--- src/rtl/if_pkg.sv ---
`default_nettype none
// ============================================================================
// Module   : if_pkg
// Brief    : Shared types and constants for the instruction-fetch queue.
// Revision : 1.0 - initial release
// ============================================================================
package if_pkg;

  // One queued fetch result: the byte address and the word the ROM returned
  typedef struct packed {
    logic [31:0] pc;
    logic [31:0] instr;
  } fetch_entry_t;

  localparam logic [31:0] NOP_INSTR        = 32'h0000_0013;
  localparam logic [31:0] DEFAULT_RESET_PC = 32'h0000_0000;

  // Fetch addresses are always word aligned; the low two bits are dropped
  function automatic logic [31:0] align_pc(input logic [31:0] pc);
    return {pc[31:2], 2'b00};
  endfunction

endpackage
`default_nettype wire

--- src/rtl/if_fifo.sv ---
`default_nettype none
// ============================================================================
// Module   : if_fifo
// Brief    : DEPTH-entry FIFO of fetch entries with push/pop/flush and an
//            occupancy count. The head reads as zero whenever it is empty.
// Revision : 1.0 - initial release
// ============================================================================
module if_fifo
  import if_pkg::*;
#(
  parameter int unsigned DEPTH = 4
) (
  input  logic                       clk,
  input  logic                       reset,
  input  logic                       push,
  input  logic                       pop,
  input  logic                       flush,
  input  fetch_entry_t               wdata,
  output fetch_entry_t               rdata,
  output logic                       valid,
  output logic                       full,
  output logic [$clog2(DEPTH+1)-1:0] count
);

  localparam int unsigned PW = $clog2(DEPTH);
  localparam int unsigned CW = $clog2(DEPTH+1);
  localparam logic [PW-1:0] C_PTR_ONE = PW'(1);
  localparam logic [CW-1:0] C_CNT_ONE = CW'(1);
  localparam logic [CW-1:0] C_CNT_MAX = CW'(DEPTH);

  fetch_entry_t  r_mem [DEPTH];
  logic [PW-1:0] r_wr_ptr;
  logic [PW-1:0] r_rd_ptr;
  logic [CW-1:0] r_count;

  // Pointers and occupancy; flush wins over any simultaneous push/pop
  always_ff @(posedge clk or negedge reset) begin
    if (!reset) begin
      r_wr_ptr <= '0;
      r_rd_ptr <= '0;
      r_count  <= '0;
    end else if (flush) begin
      r_wr_ptr <= '0;
      r_rd_ptr <= '0;
      r_count  <= '0;
    end else begin
      if (push) r_wr_ptr <= r_wr_ptr + C_PTR_ONE;
      if (pop)  r_rd_ptr <= r_rd_ptr + C_PTR_ONE;
      case ({push, pop})
        2'b10:   r_count <= r_count + C_CNT_ONE;
        2'b01:   r_count <= r_count - C_CNT_ONE;
        default: r_count <= r_count;
      endcase
    end
  end

  // Storage needs no reset: an empty queue never exposes its contents
  always_ff @(posedge clk) begin
    if (push && !flush) r_mem[r_wr_ptr] <= wdata;
  end

  // Head presentation, forced to zero when nothing is queued
  always_comb begin
    valid = (r_count != '0);
    full  = (r_count == C_CNT_MAX);
    count = r_count;
    rdata = '0;
    if (valid) rdata = r_mem[r_rd_ptr];
  end

endmodule
`default_nettype wire

--- src/rtl/if_fetch_queue.sv ---
`default_nettype none
// ============================================================================
// Module   : if_fetch_queue
// Brief    : Instruction-fetch stage. Owns the fetch PC, drives the
//            combinational ROM, queues {pc, instr} pairs for decode and
//            flushes/restarts on a branch redirect.
//            Optional macro IF_FETCH_BYPASS_EN: when the queue is empty the
//            ROM word is presented to decode in the same cycle.
// Revision : 1.0 - initial release
// ============================================================================
module if_fetch_queue
  import if_pkg::*;
#(
  parameter int unsigned DEPTH    = 4,
  parameter logic [31:0] RESET_PC = DEFAULT_RESET_PC
) (
  input  logic                       clk,
  input  logic                       reset,
  output logic [31:0]                rom_addr,
  input  logic [31:0]                rom_data,
  input  logic                       redirect_valid,
  input  logic [31:0]                redirect_pc,
  output logic                       out_valid,
  input  logic                       out_ready,
  output logic [31:0]                out_pc,
  output logic [31:0]                out_instr,
  output logic [$clog2(DEPTH+1)-1:0] q_count
);

  logic [31:0]  r_fetch_pc;
  fetch_entry_t w_head;
  fetch_entry_t w_wdata;
  logic         w_fifo_valid;
  logic         w_fifo_full;
  logic         w_pop;
  logic         w_push;
  logic         w_bypass_take;
  logic         w_advance;

  // Push/pop control: redirect suppresses the push, a pop frees a full slot
  always_comb begin
    w_pop         = w_fifo_valid && out_ready;
`ifdef IF_FETCH_BYPASS_EN
    w_bypass_take = !w_fifo_valid && !redirect_valid && out_ready;
`else
    w_bypass_take = 1'b0;
`endif
    w_push        = !redirect_valid && (!w_fifo_full || w_pop) && !w_bypass_take;
    w_advance     = w_push || w_bypass_take;
    w_wdata.pc    = r_fetch_pc;
    w_wdata.instr = rom_data;
  end

  // Fetch PC: redirect has priority, otherwise step by one word per fetch
  always_ff @(posedge clk or negedge reset) begin
    if (!reset) begin
      r_fetch_pc <= RESET_PC;
    end else if (redirect_valid) begin
      r_fetch_pc <= align_pc(redirect_pc);
    end else if (w_advance) begin
      r_fetch_pc <= r_fetch_pc + 32'd4;
    end
  end

  if_fifo #(
    .DEPTH (DEPTH)
  ) u_fifo (
    .clk   (clk),
    .reset (reset),
    .push  (w_push),
    .pop   (w_pop),
    .flush (redirect_valid),
    .wdata (w_wdata),
    .rdata (w_head),
    .valid (w_fifo_valid),
    .full  (w_fifo_full),
    .count (q_count)
  );

  // Decode-facing outputs: queue head, or the live ROM word when bypassing
  always_comb begin
    rom_addr  = r_fetch_pc;
    out_valid = w_fifo_valid;
    out_pc    = w_head.pc;
    out_instr = w_head.instr;
`ifdef IF_FETCH_BYPASS_EN
    if (!w_fifo_valid && !redirect_valid) begin
      out_valid = 1'b1;
      out_pc    = r_fetch_pc;
      out_instr = rom_data;
    end
`endif
  end

endmodule
`default_nettype wire

--- config.mk ---
export PLATFORM = asap7
export DESIGN_NAME = if_fetch_queue
export DESIGN_NICKNAME = d
export VERILOG_FILES = /design/src/rtl/if_pkg.sv /design/src/rtl/if_fifo.sv /design/src/rtl/if_fetch_queue.sv
export SDC_FILE = /design/constraint.sdc
export NUM_CORES = 1
export LEC_CHECK = 0
export ABC_AREA = 1
export BUFFER_PORTS_ARGS = -buffer_cell BUFx2_ASAP7_75t_R
export CAP_MARGIN = 15
export CORE_MARGIN = 1
export CORE_UTILIZATION = 35
export CORNER = BC
export DETAILED_ROUTE_END_ITERATION = 10
export SLEW_MARGIN = 25
export SYNTH_ARGS = -nofsm -noshare
export SYNTH_HDL_FRONTEND = slang
export SYNTH_SLANG_ARGS = --single-unit
--- constraint.sdc ---
# times in ps, capacitances in fF
create_clock -name clk -period 220 [get_ports clk]
set_input_delay 44 -clock clk [delete_from_list [all_inputs] [get_ports clk]]
set_output_delay 44 -clock clk [all_outputs]
set_load 0.5 [all_outputs]
Word-level counts from Yosys, hierarchy flattened
Memories as Yosys holds them, arrays and structs flattened.
Cells that the tools add are included.
{"block": "totals", "wordCells": 34, "ramBits": 256, "ff_bits": 39, "memories": 1, "rom_bits": 0, "latchBits": 0}
{"name": "u_fifo.r_mem", "words": 4, "width": 64, "rd": 1, "rd_clocked_by_memory_dff": 0, "wr": 1, "line": "if_fifo.sv:31", "text": "fetch_entry_t r_mem [DEPTH];"}
{"block": "op_classes", "magnitude_cmp": 0, "mux": 11, "shifts": 0, "add_sub_neg": 5, "mul": 0, "bitwise_logic": 0, "n_eq_ne": 3, "n_reduce_logical": 10, "n_div": 0}
{"op": "32-bit two-way mux", "n": 2}
{"op": "64-bit two-way mux", "n": 1}
{"op": "32-bit by 3-bit adder with 32-bit output, second input constant", "n": 1}
{"op": "2-bit two-way mux", "n": 4}
{"op": "3-bit one-hot mux with 2 select lines", "n": 1}
{"op": "3-bit nonzero test", "n": 2}
{"op": "2-bit by 1-bit adder with 2-bit output, second input constant", "n": 2}
{"op": "2-bit nonzero test", "n": 2}
{"op": "3-bit by 1-bit adder with 3-bit output, second input constant", "n": 1}
{"op": "3-bit == test, second input constant", "n": 1}
{"op": "1-bit logical AND", "n": 3}
{"op": "3-bit two-way mux", "n": 1}
{"op": "3-bit by 1-bit subtractor with 3-bit output, second input constant", "n": 1}
{"op": "2-bit by 1-bit == test with 1-bit output, second input constant", "n": 1}
{"op": "2-bit == test, second input constant", "n": 1}
{"op": "1-bit zero test", "n": 2}
{"op": "1-bit two-way mux", "n": 2}
{"op": "1-bit logical OR", "n": 1}

Depth between registers and ports, before layout
Gate-level depths: netlist of run 1.
{"block": "logic_depth", "ltp_word": 7, "mapped_depth": 9}

Modules after synthesis
A second synthesis of run 1 with hierarchy kept.
{"block": "unflattened", "hier_cells": 1744, "hier_area_um2": 221.397}
{"module": "if_fifo", "seq_area_each_um2": 77.303, "area_each_um2": 184.714, "instances": 1, "cells_each": 1444}
{"module": "if_fetch_queue", "seq_area_each_um2": 11.372, "area_each_um2": 36.683, "instances": 1, "cells_each": 300}

Least setup slack after synthesis of run 1
No wires, ideal clock.
{"block": "synth_timing", "kind": "register to register", "from": "reg u_fifo.r_count[0], in the netlist u_fifo.count[0]", "to": "mem u_fifo.r_mem[1][44] (netlist name)", "setup_time_ps": 15.1, "arrival_ps": 195.5, "n_path_buf": 1, "stages_incl_launch_ff": 9, "synth_period_minus_slack_ps": 210.6, "setup_slack_ps": 9.4, "required_time_ps": 204.9, "cell_sequence": "DFFASRHQNx1 -> NAND2x1 -> INVx1 -> AND3x4 -> NOR2x2 -> NAND2x2 -> BUFx2 -> NAND2x1 -> OA21x2"}
{"block": "synth_between", "elab_chain_cells": 7}
{"element": "start, declared", "line": "if_fifo.sv:34", "text": "logic [CW-1:0] r_count;"}
{"element": "start signal, assigned", "line": "if_fifo.sv:50", "text": "2'b10: r_count <= r_count + C_CNT_ONE;"}
{"element": "start signal, assigned", "line": "if_fifo.sv:51", "text": "2'b01: r_count <= r_count - C_CNT_ONE;"}
{"element": "start signal, assigned", "line": "if_fifo.sv:52", "text": "default: r_count <= r_count;"}
{"element": "3-bit == test or 3-bit nonzero test (tied branches)", "line": "if_fifo.sv:65, if_fifo.sv:64"}
{"element": "1-bit zero test or 1-bit logical AND (tied branches)", "line": "if_fetch_queue.sv:48, if_fetch_queue.sv:42"}
{"element": "1-bit logical OR *", "line": "if_fetch_queue.sv:48", "text": "w_push = !redirect_valid && (!w_fifo_full || w_pop) && !w_bypass_take;"}
{"element": "1-bit logical AND *", "line": "if_fetch_queue.sv:48"}
{"element": "1-bit logical AND *", "line": "if_fifo.sv:59", "text": "if (push && !flush) r_mem[r_wr_ptr] <= wdata;"}
{"element": "1-bit two-way mux *", "line": "if_fifo.sv:59"}
{"element": "1-bit two-way mux (not written as such) *", "line": "if_fifo.sv:59"}
{"element": "end, declared", "line": "if_fifo.sv:31"}
Every way passes the cells marked *; elsewhere a longest branch is shown, timed or not.

Worst setup path after layout of run 1
{"block": "layout_timing", "from": "reg u_fifo.r_count[0], in the netlist u_fifo.count[0]", "to": "out out_pc[29]"}
{"block": "layout_between", "elab_chain_cells": 2}
{"element": "3-bit nonzero test", "line": "if_fifo.sv:64", "text": "valid = (r_count != '0);"}
{"element": "64-bit two-way mux", "line": "if_fifo.sv:68", "text": "if (valid) rdata = r_mem[r_rd_ptr];"}
{"element": "end, declared", "line": "if_fetch_queue.sv:25", "text": "output logic [31:0] out_pc,"}
No other way between the ends.

==> flow_summary.yaml, run 1 <==
clock_network:
  root_buffer: "BUFx8"
  clock_latency_ps: 68
  clk_pin_slew_ps: 17
  cts_buffer_depth: 3
  numCtsBuffers: 17
  htreeDepth: 1
  cts_num_sinks: 285
  cts_tree: "built"
logic_synthesis:
  synth_top_area_frac: 0.346
  yosys.area.top_type: "DFFHQNx1"
  synthCells: 1626
  yosysSeqAreaShare: 0.413
  synthTopCellsByArea: "DFFHQNx1 35%, AO21x1 11%, NAND2x1 10%"
  ys_ff_latch: 285
  avgSynthCellArea_um2: 0.128
  synth.distinct_cells: 30
  netlist_area_um2: 209
  yosys_warnings: 1
power_and_ir_drop:
  power_switching_mw: 3.26
  p_int_mw: 6.60
  switching_share: 0.331
  p_per_area_mw_per_mm2: 39100
  pwr-share-clk: 0.163
  seq_power_share: 0.389
  peakVddDrop_uv: 7930
  p_leak_nw: 154
  p_comb_frac: 0.448
floorplanning:
  die_area_um2: 698
  initial_core_util: 0.353
  die_y_um: 26.4
  num_rows: 90
  die_x_um: 26.4
  core_um2: 592
  ios: 168
placement:
  hpwl_um: 3370
  place_congestion: 0.540
  portBuffers: 161
  place_area_um2: 230
grt:
  grt_overflow: 0
  grt_busiest_layer: "M2"
  grt_max_degree: 64
  grt_use_m3: 0.172
  grt_usage: 0.0847
  use_m2: 0.211
  grt_pass1_vias: 14126
  grt_pass1_wl_um: 7670
  m4_usage: 0.0152
sta:
  final-setup-viol-count: 63
  relSlewSlack: 0.574
  final_hold_viol_count: 0
  finClkSkew_ps: 8.56
  timing.final.crit_share: 1.26
  worst_pin_slew_ps: 136
  holdWs_ps: 5.49
  min_period_ps: 277
  max_freq_mhz: 3610
  rsz0062_at_grt: "yes"
  fin_ws_ps: -57.3
  final_max_slew_viol_count: 0
detailed_routing:
  dr_wl_m3_um: 2440
  initialDrtViolationCount: 155
  antenna_left: 0
  wl_m2_um: 2170
  via_per_inst: 7.11
  m4WireLength_um: 354
  firstDrtPassIters: 3
  vias: 15267
  drc_errors: 0
  wl_um: 5070
  wl_per_cell_um: 2.36
layout:
  syn_to_final_growth_pct: 20.7
  final_area_um2: 252
  diodes: 0
  final_cell_mix: "259 x AO21x1, 248 x DFFHQNx1, 244 x NAND2x1"
  final_common_cell: "AO21x1"
  fin_nets: 2026
  drive_above_1_share: 0.347
setup_path:
  critPathMaxFanout: 11
  end_kind: "output port"
  worst-setup-path-type: "reg -> out"
  worstPathRequired_ps: 176
  critical_path.startpoint_type: "flip-flop"
  arrival_ps: 233
  regToRegSetupSlack_ps: 5
flow_run:
  cap_violations: 0
run_status:
  status: "finished with violations"
  violations: "negative setup slack"
worst_hold_path:
  hold_class: "in -> async"
## what timing repair did
action | 4_1_cts | 5_1_grt
setup buffers | 16 | 12
hold endpoints to repair | 172 | 2
cloned | 7 | 8
resized for setup | 97 | 59
pin swaps | 43 | 19
hold buffers | 89 | 2
endpoints found under the setup margin | 75 | 105
## metal layers
layer / up-vias / share of wire
M2: 8517 / 0.43
M4: 115 / 0.070
M5: 0 / 0.021
M7: - / 0
M3: 675 / 0.48
M6: 0 / 0
M1: 5960 / -
## cell families after synthesis
group / Yosys count / synth area share
AO/OA/AOI/OAI: 647 / 0.315
XOR/XNOR: 6 / 0.00461
buffers and inverters: 230 / 0.0714
flip-flops: 285 / 0.413
other: 2 / 0.000419
AND/OR/NAND/NOR: 456 / 0.195
## layout make-up
class	instances	area (um^2)
flip-flops and latches	285	86.3
inverters	110	5.39
repair inverters	2	0.219
multi-input cells	1109	108
clock buffers	24	6.71
fillers	2900	340
well taps	180	5.25
repair buffers	392	38.4
tie cells	41	1.79
clock inverters	5	0.423
## power by group through the flow
| stage | Sequential, mW | Combinational, mW | Clock [mW] |
|---|---|---|---|
| after floorplan | 3.85 | 3.02 | 0 |
| after global placement | 3.90 | 3.90 | 0 |
| after detailed placement | 3.90 | 3.92 | 0 |
| after CTS | 3.84 | 4.33 | 1.62 |
| after global routing | 3.88 | 4.65 | 1.67 |
| final | 3.84 | 4.42 | 1.60 |
## final timing paths
path / start / end / cells past startpoint
max in group asynchronous: reset / rom_addr[22]$_DFFE_PN0P_ / 2
min reg2reg: u_fifo.r_mem[3][10]$_DFFE_PP_ / u_fifo.r_mem[3][10]$_DFFE_PP_ / 2
max reg2reg: u_fifo.count[0]$_DFFE_PN0P_ / u_fifo.r_mem[2][25]$_DFFE_PP_ / 8
min in group clk: out_ready / u_fifo.r_rd_ptr[0]$_DFFE_PN0P_ / 3
min: reset / rom_addr[9]$_DFFE_PN0P_ / 2
max: u_fifo.count[0]$_DFFE_PN0P_ / out_pc[29] / 7
## Yosys cell counts
cell	count
OA22x2	1
AOI22x1	21
DFFASRHQNx1	37
OR4x1	1
DFFHQNx1	248
AO21x1	259
AND3x4	1
BUFx6f	13
NAND3x2	1
NAND3x1	3
INVx2	3
TIEHIx1	1
OAI22x1	2
NOR2x1	181
XOR2x2	5
NAND2x2	4
OA211x2	1
TIELOx1	1
INVx1	107
BUFx2	84
OAI21x1	33
NOR2x2	2
NAND2x1	244
AND2x2	15
BUFx3	22
AND3x1	4
AOI21x1	134
BUFx4f	1
XNOR2x2	1
OA21x2	196
## worst max-delay path, stage by stage, from the launching register on
cell and delay, ps:
DFFASRHQNx1 46, NAND2x1 16, BUFx3 16, NOR2x2 11
BUFx6f 19, BUFx12f 19, AOI21x1 13, BUFx3 14
## registers in the layout (all words and copies together) (netlist names)
name,cells
u_fifo.count,3
u_fifo.r_mem,248
u_fifo.r_rd_ptr,2
rom_addr,30
u_fifo.r_wr_ptr,2
## metrics by stage
step,power [mW],cells,util,setup TNS [ps],setup WS (ps)
5_1_grt,10.2,2148,0.426,-3813,-65.1
6_report,9.86,2148,0.426,-3273,-57.3
4_1_cts,9.79,2127,0.420,-3399,-57.1
3_3_place_gp,7.80,1986,0.388,0,4.37
3_5_place_dp,7.83,1986,0.388,0,3.95
2_1_floorplan,6.87,1665,-,0,9.41
Note: power is estimated with default switching activity, not from simulation.
==> run 2: changes to the inputs <==
--- a/config.mk
+++ b/config.mk
@@ -12,6 +12,7 @@
 export CORE_UTILIZATION = 35
 export CORNER = BC
 export DETAILED_ROUTE_END_ITERATION = 10
+export PLACE_DENSITY = 0.52
 export SLEW_MARGIN = 25
 export SYNTH_ARGS = -nofsm -noshare
 export SYNTH_HDL_FRONTEND = slang
==> flow_summary.yaml, run 2 (synthesis results as in run 1) <==
sta:
  relSlewSlack: 0.562
  fin_ws_ps: -55.6
  max_freq_mhz: 3630
  final-setup-viol-count: 63
  min_period_ps: 276
  holdWs_ps: 3.70
  timing.final.crit_share: 1.25
  finClkSkew_ps: 7.20
  final_max_slew_viol_count: 0
  final_hold_viol_count: 0
  worst_pin_slew_ps: 140
  rsz0062_at_grt: "yes"
power_and_ir_drop:
  p_leak_nw: 151
  finalPower_mw: 9.83
  peakVddDrop_uv: 11000
  p_per_area_mw_per_mm2: 39300
floorplanning:
  core_um2: 592
  die_area_um2: 698
  die_x_um: 26.4
  ios: 168
  num_rows: 90
  die_y_um: 26.4
  initial_core_util: 0.353
clock_network:
  clk_pin_slew_ps: 18
  clock_latency_ps: 68
  htreeDepth: 1
  cts_buffer_depth: 3
  numCtsBuffers: 18
  cts_tree: "built"
  cts_num_sinks: 285
  root_buffer: "BUFx8"
layout:
  largest_reg_flops: 248
  final_common_cell: "AO21x1"
  layout.cells.non_filler: 2135
  largest_register: "u_fifo.r_mem"
  final_util: 0.422
  drive_above_1_share: 0.343
  fin_nets: 2011
  final_area_um2: 250
  diodes: 0
  final_cell_mix: "259 x AO21x1, 248 x DFFHQNx1, 244 x NAND2x1"
  syn_to_final_growth_pct: 19.7
setup_path:
  critical_path.startpoint_type: "flip-flop"
  critPathMaxFanout: 41
  arrival_ps: 232
  worst-setup-path-type: "reg -> out"
  end_kind: "output port"
  worstPathRequired_ps: 176
run_status:
  violations: "negative setup slack"
  status: "finished with violations"
grt:
  grt_overflow: 0
  grt_pass1_vias: 14027
  grt_pass1_wl_um: 7820
  grt_max_degree: 48
  grt_usage: 0.0872
placement:
  place_congestion: 0.538
  placedCellCount: 1979
  portBuffers: 161
  hpwl_um: 3420
  place_area_um2: 228
detailed_routing:
  wl_m2_um: 2250
  wl_um: 5100
  via_per_inst: 7.06
  routed.top_layer: "M5"
  m4WireLength_um: 345
  firstDrtPassIters: 4
  dr_wl_m3_um: 2400
  vias: 15080
  initialDrtViolationCount: 196
  antenna_left: 0
  drc_errors: 0
  wl_per_cell_um: 2.39
worst_hold_path:
  hold_class: "in -> reg"
flow_run:
  cap_violations: 0
## run 2: changes by cell type in the layout (fill, tap and decap cells not counted), moves of 4 or more
cell     delta
BUFx12f     -6
BUFx3       -7
BUFx4f      -4
INVx2       +4
## run 2: routing by layer
| metal | vias up | GRT usage |
|---|---|---|
| M1 | 5931 | - |
| M2 | 8434 | 0.219 |
| M3 | 603 | 0.174 |
| M4 | 112 | 0.0175 |
| M5 | 0 | 0.0138 |
| M6 | 0 | 0 |
| M7 | - | 0 |
## run 2: final timing paths
| check | startpoint | to | slack [ps] | cells after the start |
|---|---|---|---|---|
| setup / recovery | u_fifo.r_rd_ptr[0]$_DFFE_PN0P_ | out_instr[7] | -56 | 6 |
| hold / removal | rom_data[24] | u_fifo.r_mem[2][24]$_DFFE_PP_ | 4 | 4 |
| setup reg to reg | u_fifo.count[0]$_DFFE_PN0P_ | u_fifo.r_mem[0][7]$_DFFE_PP_ | 3 | 7 |
| hold reg to reg | u_fifo.r_mem[0][34]$_DFFE_PP_ | u_fifo.r_mem[0][34]$_DFFE_PP_ | 44 | 2 |
| max in group asynchronous | reset | rom_addr[31]$_DFFE_PN0P_ | 177 | 2 |
| min in group asynchronous | reset | rom_addr[7]$_DFFE_PN0P_ | 6 | 2 |
## run 2: area by class of cell
| class | instances | area [um^2] |
|---|---|---|
| fillers | 2937 | 342 |
| repair buffers | 377 | 36.1 |
| well taps | 180 | 5.25 |
| clock inverters | 5 | 0.379 |
| inverters | 110 | 5.34 |
| repair inverters | 1 | 0.0875 |
| multi-input cells | 1109 | 108 |
| tie cells | 41 | 1.79 |
| clock buffers | 27 | 7.14 |
| flip-flops and latches | 285 | 86.3 |
## run 2: per-stage QoR
step / TNS (ps) / worst slack, ps
after floorplan: 0 / 9.41
after global placement: -1.18 / -1.13
after detailed placement: -1.60 / -1.18
after CTS: -3313 / -56.1
after global routing: -3855 / -63.8
final: -3217 / -55.6
## run 2: what timing repair did
action	CTS	global route
hold buffers	90	0
endpoints found under the setup margin	85	89
pin swaps	35	22
resized for setup	128	16
endpoints found under the hold margin	173	0
gates cloned	14	0
setup buffers	14	8
## run 2: critical path, stage by stage (launching register included)
cell         delay, ps
DFFASRHQNx1         44
BUFx3               22
BUFx12f             17
AO21x1              25
AO21x1              18
AOI21x1              9
BUFx3               13
## run 2: where the power goes
group / total (mW) / internal (mW) / switching [mW]
logic: 4.34 / 2.36 / 1.98
registers: 3.83 / 3.31 / 0.527
clock network: 1.66 / 0.920 / 0.738
total: 9.83 / 6.58 / 3.25
